`config.mk`:
```
export PLATFORM = asap7
export DESIGN_NAME = sprite_line_select
export DESIGN_NICKNAME = d
export VERILOG_FILES = /design/src/rtl/sprite_line_select.sv
export SDC_FILE = /design/constraint.sdc
export NUM_CORES = 2
export LEC_CHECK = 0
export ABC_AREA = 0
export BUFFER_PORTS_ARGS = -buffer_cell BUFx2_ASAP7_75t_R
export CORE_MARGIN = 1
export CORE_UTILIZATION = 55
export CORNER = WC
export DETAILED_ROUTE_END_ITERATION = 10
export GPL_TIMING_DRIVEN = 0
export PLACE_DENSITY_LB_ADDON = 0.12
export RECOVER_POWER = 100
export SLEW_MARGIN = 10
export SYNTH_ARGS = -nofsm -noshare
export SYNTH_HDL_FRONTEND = slang
export SYNTH_SLANG_ARGS = --single-unit
```
`constraint.sdc`:
```
# times in ps, capacitances in fF
create_clock -name vga_clk -period 4950 [get_ports vga_clk]
set_input_delay 990 -clock vga_clk [delete_from_list [all_inputs] [get_ports vga_clk]]
set_output_delay 990 -clock vga_clk [all_outputs]
set_load 2 [all_outputs]
```
`src/rtl/sprite_line_select.sv`:
```
// sprite_line_select: per-pixel frontmost-object resolver with a per-scanline slot prefetch (optional SPRITE_FLIP_EN).
// Latency: 2 vga_clk cycles from row_addr/col_addr to outputs; the line pre-scan takes OBJ_NUM+2 cycles after a row change.
// Backpressure: none; table writes are always accepted and the pixel path is free-running.
module sprite_line_select #(
    parameter int         OBJ_NUM    = 32,
    parameter int         LINE_SLOTS = 8,
    parameter logic [5:0] BG_TYPE    = 6'd0,
    parameter int         BG_TILE    = 16
) (
    input  logic                       vga_clk,
    input  logic                       clrn,
    input  logic [8:0]                 row_addr,
    input  logic [9:0]                 col_addr,
    input  logic                       obj_we,
    input  logic [$clog2(OBJ_NUM)-1:0] obj_idx,
    input  logic                       obj_valid,
    input  logic [5:0]                 obj_type,
    input  logic [10:0]                obj_x,
    input  logic [10:0]                obj_y,
    input  logic [10:0]                obj_hgt,
    input  logic [10:0]                obj_wid,
    input  logic                       obj_flip,
    // "type" is a reserved word, so the sprite select output is named sprite_type
    output logic [5:0]                 sprite_type,
    output logic [10:0]                h,
    output logic [10:0]                w,
    output logic [11:0]                mask,
    output logic                       line_full
);

    localparam int IDXW = $clog2(OBJ_NUM);
    localparam int SLW  = $clog2(LINE_SLOTS);
    localparam int SCW  = SLW + 1;

    typedef struct packed {
        logic [5:0]  typ;
        logic [10:0] x;
        logic [10:0] y;
        logic [10:0] hgt;
        logic [10:0] wid;
`ifdef SPRITE_FLIP_EN
        logic        flip;
`endif
    } obj_t;

    typedef enum logic [1:0] {S_IDLE, S_CLEAR, S_SCAN, S_DONE} state_t;

    // object table
    logic [OBJ_NUM-1:0]    r_tbl_vld;
    obj_t                  r_tbl [OBJ_NUM];
    obj_t                  w_wr_obj;

    // ping-pong line buffers, indexed by buffer then slot
    logic [LINE_SLOTS-1:0] r_slot_vld [2];
    obj_t                  r_slot [2][LINE_SLOTS];

    // scan state
    state_t                r_state;
    logic                  r_act;
    logic                  w_shd;
    logic [8:0]            r_row_prev;
    logic [11:0]           r_target;
    logic [IDXW-1:0]       r_scan_idx;
    logic [SCW-1:0]        r_slot_cnt;
    logic                  r_shadow_ovf;
    logic                  w_trigger;
    obj_t                  w_scan_obj;
    logic                  w_scan_hit;

    // pixel path
    logic [8:0]            r_row;
    logic [9:0]            r_col;
    logic                  w_hit;
    obj_t                  w_hit_obj;
    logic                  w_blank;
    logic [10:0]           w_row_off;
    logic [10:0]           w_col_off;
    logic [10:0]           w_w_hit;

`ifndef SPRITE_FLIP_EN
    logic                  w_unused_flip;
    assign w_unused_flip = obj_flip;
`endif

    // pack write-port fields into a table entry
    always_comb begin
        w_wr_obj      = '0;
        w_wr_obj.typ  = obj_type;
        w_wr_obj.x    = obj_x;
        w_wr_obj.y    = obj_y;
        w_wr_obj.hgt  = obj_hgt;
        w_wr_obj.wid  = obj_wid;
`ifdef SPRITE_FLIP_EN
        w_wr_obj.flip = obj_flip;
`endif
    end

    // object table writes from game logic
    always_ff @(posedge vga_clk or negedge clrn) begin
        if (!clrn) begin
            r_tbl_vld <= '0;
            for (int i = 0; i < OBJ_NUM; i++) r_tbl[i] <= '0;
        end else if (obj_we) begin
            r_tbl_vld[obj_idx] <= obj_valid;
            r_tbl[obj_idx]     <= w_wr_obj;
        end
    end

    assign w_shd      = ~r_act;
    assign w_trigger  = (row_addr != r_row_prev);
    assign w_scan_obj = r_tbl[r_scan_idx];
    // 12-bit compare so y+hgt cannot wrap
    assign w_scan_hit = r_tbl_vld[r_scan_idx] &&
                        ({1'b0, w_scan_obj.y} <= r_target) &&
                        (r_target < ({1'b0, w_scan_obj.y} + {1'b0, w_scan_obj.hgt}));

    // line pre-scan FSM: swap buffers on a new row, then fill the shadow for the next row
    always_ff @(posedge vga_clk or negedge clrn) begin
        if (!clrn) begin
            r_state      <= S_IDLE;
            r_act        <= 1'b0;
            r_row_prev   <= '0;
            r_target     <= '0;
            r_scan_idx   <= '0;
            r_slot_cnt   <= '0;
            r_shadow_ovf <= 1'b0;
            line_full    <= 1'b0;
            for (int b = 0; b < 2; b++) begin
                r_slot_vld[b] <= '0;
                for (int s = 0; s < LINE_SLOTS; s++) r_slot[b][s] <= '0;
            end
        end else if (w_trigger) begin
            r_row_prev <= row_addr;
            r_act      <= ~r_act;
            line_full  <= r_shadow_ovf;
            r_target   <= (row_addr == 9'd479) ? 12'd0 : ({3'b000, row_addr} + 12'd1);
            r_state    <= S_CLEAR;
        end else begin
            case (r_state)
                S_CLEAR: begin
                    r_slot_vld[w_shd] <= '0;
                    r_slot_cnt        <= '0;
                    r_shadow_ovf      <= 1'b0;
                    r_scan_idx        <= '0;
                    r_state           <= S_SCAN;
                end
                S_SCAN: begin
                    if (w_scan_hit) begin
                        if (r_slot_cnt < SCW'(LINE_SLOTS)) begin
                            r_slot[w_shd][r_slot_cnt[SLW-1:0]]     <= w_scan_obj;
                            r_slot_vld[w_shd][r_slot_cnt[SLW-1:0]] <= 1'b1;
                            r_slot_cnt                             <= r_slot_cnt + 1'b1;
                        end else begin
                            r_shadow_ovf <= 1'b1;
                        end
                    end
                    if (r_scan_idx == IDXW'(OBJ_NUM - 1)) r_state <= S_DONE;
                    r_scan_idx <= r_scan_idx + 1'b1;
                end
                S_DONE:  r_state <= S_IDLE;
                default: r_state <= S_IDLE;
            endcase
        end
    end

    // stage 1: register the pixel coordinate
    always_ff @(posedge vga_clk or negedge clrn) begin
        if (!clrn) begin
            r_row <= '0;
            r_col <= '0;
        end else begin
            r_row <= row_addr;
            r_col <= col_addr;
        end
    end

    // frontmost active slot covering the column (lowest slot index wins)
    always_comb begin
        w_hit     = 1'b0;
        w_hit_obj = '0;
        for (int j = LINE_SLOTS - 1; j >= 0; j--) begin
            if (r_slot_vld[r_act][j] &&
                ({1'b0, r_slot[r_act][j].x} <= {2'b00, r_col}) &&
                ({2'b00, r_col} < ({1'b0, r_slot[r_act][j].x} + {1'b0, r_slot[r_act][j].wid}))) begin
                w_hit     = 1'b1;
                w_hit_obj = r_slot[r_act][j];
            end
        end
    end

    assign w_blank   = (r_col >= 10'd640) || (r_row >= 9'd480);
    assign w_row_off = {2'b00, r_row} - w_hit_obj.y;
    assign w_col_off = {1'b0, r_col} - w_hit_obj.x;
`ifdef SPRITE_FLIP_EN
    assign w_w_hit   = w_hit_obj.flip ? (w_hit_obj.wid - 11'd1 - w_col_off) : w_col_off;
`else
    assign w_w_hit   = w_col_off;
`endif

    // stage 2: registered sprite select, offsets and mask
    always_ff @(posedge vga_clk or negedge clrn) begin
        if (!clrn) begin
            sprite_type <= BG_TYPE;
            h           <= '0;
            w           <= '0;
            mask        <= '0;
        end else if (w_hit && !w_blank) begin
            sprite_type <= w_hit_obj.typ;
            h           <= w_row_off;
            w           <= w_w_hit;
            mask        <= 12'hFFF;
        end else begin
            sprite_type <= BG_TYPE;
            h           <= {2'b00, r_row} & 11'(BG_TILE - 1);
            w           <= {1'b0, r_col} & 11'(BG_TILE - 1);
            mask        <= w_blank ? 12'h000 : 12'hFFF;
        end
    end

endmodule

```
# After elaboration in Yosys (flattened, before gate mapping)
# Index checks and enable logic that the tools add are counted.
# totals
n_memories	0
out_inout_bits	41
latch_bits	0
input_bits	79
mem_bits_rw	0
wordCells	418
romBits	0
regBits	2542
# op_classes
reduce_logical	31
n_eq_ne	9
n_shift	0
n_mux	63
magnitude_cmp	34
n_bitwise	10
n_mul	0
addsub	14
div	0
# ops
op	n
bitwise mux 1600 bit	1
two-way mux 400 bit	4
bitwise mux 800 bit	1
two-way mux 50 bit	12
demux 400 bit (select 1 bit)	1
binary-select mux 50 bit (select 5 bit)	1
demux 50 bit (select 5 bit)	1
demux 50 bit (select 3 bit)	1
adder 11 x 11 -> 12 bit	9
less-than comparator 10 x 12 -> 1 bit	8
<= comparator 11 x 10 -> 1 bit	8
two-way mux 8 bit	5
bitwise mux 32 bit	1
two-way mux 16 bit	2
one-hot mux 16 bit (2 select lines)	1
logical AND 1 bit	24
two-way mux 12 bit	2
two-way mux 11 bit	2
bitwise AND 16 bit	1
demux 8 bit (select 1 bit)	2
inverter 16 bit	1
OR 16 bit	1
two-way mux 1 bit	13
>= comparator 6 bit (second input constant)	2
other kinds (46)	57

# Depth between registers and ports, before layout
# depth
depth_word	17
mapped_depth	43
depth_no_buf	30

# Least setup slack after synthesis
# Ideal clock, no wire load.
# synth_path
kind	flip-flop to flip-flop
from	reg r_act
to	reg w[8]
required_time_ps	4915.9
path_slack_ps	2959.9
stages_incl_launch_ff	41
period_less_slack_ps	1990.1
arrival_ps	1955.9
setup_ps	34.1
n_path_buf	15
cell_sequence	DFFASRHQNx1 BUFx6f INVx4 BUFx3 BUFx3 BUFx3 BUFx2 BUFx2 BUFx2 BUFx2 BUFx2 BUFx2 BUFx2 BUFx2 BUFx2 BUFx2 AO21x1 MAJx2 (+5 left out) AO21x1 MAJx2 FAx1 AND2x2 OR4x1 OA21x2 BUFx6f OA211x2 OR3x1 AO221x1 INVx1 FAx1 MAJx2 MAJx2 AO22x1 AO32x1 AOI211x1 OA21x2
# synth_via
elab_chain_cells	17
word_cells_on_any_way	66
classes_between	add/sub: 9; order compare: 16; mux: 23; bitwise: 1; reduce/logical: 17
# synth_rtl
element	line	source
start: declaration	59	logic r_act;
start signal: assignment	134	r_act <= ~r_act;
inverter 1 -> 2 bit (not written as such) *	--	
two-way mux 400 bit (not written as such)	186	w_hit_obj = r_slot[r_act][j];
two-way mux 400 bit (not written as such)	184	({2'b00, r_col} < ({1'b0, r_slot[r_act][j].x} + {1'b0, r_slot[r_act][j].wid}))) begin
two-way mux 400 bit (not written as such)	183, 184	
adder 11 x 11 -> 12 bit or <= comparator 11 x 10 -> 1 bit (tied branches)	184, 183	
less-than comparator 10 x 12 -> 1 bit or logical AND 1 bit (tied branches)	184, 182	
logical AND 1 bit	183	({1'b0, r_slot[r_act][j].x} <= {2'b00, r_col}) &&
two-way mux 50 bit or two-way mux 1 bit (tied branches) (8 in series)	182	if (r_slot_vld[r_act][j] &&
subtractor 10 x 11 -> 11 bit or logical AND 1 bit (tied branches)	193, 207	
two-way mux 11 bit *	207	end else if (w_hit && !w_blank) begin
end signal: assignment	210	w <= w_w_hit;
end signal: assignment	215	w <= {1'b0, r_col} & 11'(BG_TILE - 1);
end: declaration	26	output logic [10:0] w,
# Mark *: on every way between the ends. The rest lies on a longest branch, timed or not. The select of a mux whose other input is x is not followed.
# A chain may end at the register's enable or synchronous reset.

# Worst setup path after layout
# Ends and elaborated chain as after synthesis.

==> summary.log <==
[setup_path] depth of the most critical reg-to-reg path 41
[yosys] Primary FF master, synth DFFASRHQNx1
[yosys] dominant cell by count in the synthesized netlist DFFASRHQNx1
[floorplan] row cnt 219
[final_layout] fraction of final layout cells sized beyond drive strength 1 26.4%
[drt] WL per Instance 4.31 microns
[final_layout] Final nets 16500
[floorplan] I/O pin total 120
[place] setup slack after placement 2313 ps
[sta] highest attainable clock frequency 0.340 GHz
[run] MaxCap Viol Count 0
[sta] Relative slew margins -49.1%
[floorplan] horizontal die dimension 61.4 microns
[worst_hold_path] path category of the worst min-delay check reg -> reg
[power_and_ir_drop] Cell Pwr Density 636 nW/um^2
[setup_path] Critical Path Start Type flop
[drt] DRC violation total after the first TritonRoute iteration 5214
[clock_network] CTS HTree Levels 4
[grt] vias in the first global route 126000
[place] sum of net half-perimeters after detailed placement 53200 microns
[floorplan] floorplan die area 3770 sq um
[final_layout] final core occ 61.2%
[setup_path] worst endpoint required time 5086 ps
[yosys] count of mapped cells out of synthesis 13800
[clock_network] post-CTS repair timing setup buffer count 0
[final_layout] number of fillers in the final layout 19400
[clock_network] CTS tree done
[yosys] cell type with the largest total area after synthesis DFFASRHQNx1
[grt] pin count of the biggest net entering global routing 66
[drt] detailed-route via count 157000
[drt] ratio of routed vias to standard cells 9.12
[grt] total track usage 22.7%
[setup_path] worst-path maximum fanout 10
[setup_path] Slowest cell on crit path BUFx2
[worst_hold_path] hold depth 1
[floorplan] placeable core area 3510 sq um
[clock_network] CTS root buffer BUFx16f
[setup_path] endpoint type of the worst setup path flop
[sta] Worst-Margin Slew 477 ps
[yosys] top post-synthesis cells by area DFFASRHQNx1 46%, AO21x1 10%, NOR2x1 8.1%, NAND2x1 5.7%, BUFx2 4.3%
[yosys] post-synth top area share 46.0%
[yosys] Seq cells post-synth 2352
[place] placer's final routability congestion estimate 0.740
[sta] post-route setup slack 2011 ps
[place] IO Port Bufs 115
[sta] RSZ-0062 raised after global routing false
[clock_network] number of buffers created by CTS 145
[floorplan] Initial Utilization 55.3%
[power_and_ir_drop] worst ir drop on vdd 0.509 mV
[setup_path] WS Path Type reg -> reg
[drt] Post-Route WL 74200 microns
[power_and_ir_drop] leakage power figure 22000 nW
[clock_network] clock input transition at the sequential cells of the worst setup and hold paths 22 ps
[clock_network] clock insertion delay at the later pin of the skew report 182 ps
[drt] DRC violation count after routing 0
[grt] global-route congestion overflow total 0
[clock_network] maximum clock path buffer count 4
[clock_network] count of hold buffers inserted by post-cts repair 0
[yosys] Yosys cell types 53
[yosys] share of flip-flops with an asynchronous set or reset 100%
[sta] Final Max Tran Viols 2228
[sta] final-layout setup total negative slack 0 ps
[setup_path] cell occurring most often along the worst timing path BUFx2
[final_layout] signed area change from the synthesized netlist to the final layout 10.7%
[yosys] Seq/Total Area, Yosys 46.0%
[floorplan] floorplan die height 61.4 microns
[yosys] most common library cells after synthesis 2352 x DFFASRHQNx1, 2231 x AO21x1, 1789 x NOR2x1
[drt] length of the first detailed-routing pass in iterations 6
[setup_path] delay of the slowest cell on the worst path 106 ps
[status] status finished, violations left
[clock_network] post-CTS sizing 0
[yosys] Netlist Area Pre-Place 1940 sq um
[sta] worst-case clock skew 26.2 ps
[grt] global-route wire length before repair 97200 microns
[sta] post-route fraction of the period consumed by the critical path 59.4%
[sta] final critical-path required period 2939 ps
[setup_path] arrival time at the worst endpoint 3075 ps
[drt] count of antenna-violating nets left after detailed routing 0
[final_layout] diodes inserted 0
[sta] Final setup viols 0
[clock_network] clock sink count 2352
[yosys] mean instance size in the synthesized netlist 0.141 sq um
[yosys] Yosys Warn Count 1
[status] violations in the final reports max-slew violations
[sta] Final Hold Vio Count 0
power by group:
group          total (mW)  internal (mW)  switching, mW
Sequential          0.563          0.497         0.0596
Clock               0.432          0.263          0.168
Combinational       0.372          0.178          0.179
critical path: cells and delay by family (launching register included):
family	cells	cell delay (ps)
AO/OA/AOI/OAI	12	521
adder cells (fa/ha/maj)	9	478
buffers and inverters	20	1746
flip-flops	1	87
cell type report:
class	count	area (sq um)	area share, %
multi-input cells	9380	916	42.7
flip-flops and latches	2352	892	41.5
tie cells	2353	103	4.79
plain buffers	1289	96.1	4.47
clock buffers	220	73.7	3.43
inverters	770	33.7	1.57
well taps	659	19.2	0.894
repair buffers	158	11.5	0.536
clock inverters	31	3.30	0.153
cell usage in the layout, fill, tap and decap left out, types with 87 or more instances in the layout:
| cell type | instances |
|---|---|
| NAND2x1 | 1253 |
| AND2x2 | 649 |
| BUFx24 | 132 |
| OR3x1 | 431 |
| AND3x1 | 241 |
| INVx1 | 769 |
| XNOR2x2 | 181 |
| OA21x2 | 739 |
| DFFASRHQNx1 | 2352 |
| AOI21x1 | 287 |
| MAJx2 | 87 |
| TIEHIx1 | 2352 |
| OR2x2 | 123 |
| OAI21x1 | 161 |
| BUFx2 | 1388 |
| OA211x2 | 711 |
| NOR2x1 | 1789 |
| AO21x1 | 2232 |
worst paths after layout:
path,to,slack [ps],start
max,w[8]$_DFF_PN0_,2011,r_act$_DFFE_PN0P_
min,r_slot[592]$_DFFE_PN0P_,82,r_slot[592]$_DFFE_PN0P_
max reg2reg,w[8]$_DFF_PN0_,2011,r_act$_DFFE_PN0P_
min reg2reg,r_slot[592]$_DFFE_PN0P_,82,r_slot[592]$_DFFE_PN0P_
max in group asynchronous,r_col[3]$_DFF_PN0_,2356,clrn
min in group asynchronous,r_tbl[92]$_DFFE_PN0P_,833,clrn
per-stage QoR:
stage          instances  hold slack [ps]  instance area (sq um)  power (mW)
2_1_floorplan      16100             78.7                   2040       0.858
3_3_place_gp       16900             82.0                   2070       0.984
3_5_place_dp       17000             82.7                   2090       0.933
4_1_cts            17200             82.8                   2170        1.35
5_1_grt            17200             84.0                   2150        1.39
6_report           17200             82.1                   2150        1.37
flip-flops by register name, summed over array words and instances (netlist names), 10 cells and up:
signal      count
w              10
h              11
r_tbl_vld      32
r_tbl        1600
r_target       10
r_col          10
r_slot        624
r_slot_vld     16
routing by layer:
| layer | routed length, microns | up-vias | GRT usage (%) | part of all wire (%) |
|---|---|---|---|---|
| M7 | 347 | - | 0.863 | 0.47 |
| M2 | 19000 | 86900 | 45.4 | 26 |
| M3 | 34700 | 18400 | 45.0 | 47 |
| M4 | 14900 | 2477 | 12.3 | 20 |
| M6 | 372 | 61 | 0.565 | 0.50 |
| M1 | - | 48900 | - | - |
| M5 | 4890 | 248 | 8.89 | 6.6 |
kinds of logic (layout without fill, tap and decap cells):
kind of cell,after synthesis,in the layout,synth area share [%]
AO/OA/AOI/OAI,4425,4425,23.5
XOR/XNOR,235,235,1.95
adder cells (fa/ha/maj),102,102,0.746
buffers and inverters,2059,2468,6.79
flip-flops,2352,2352,46.0
other,2,2353,0.00451
AND/OR/NAND/NOR,4618,4618,21.0
No activity file was read; power rests on OpenSTA's default activity.
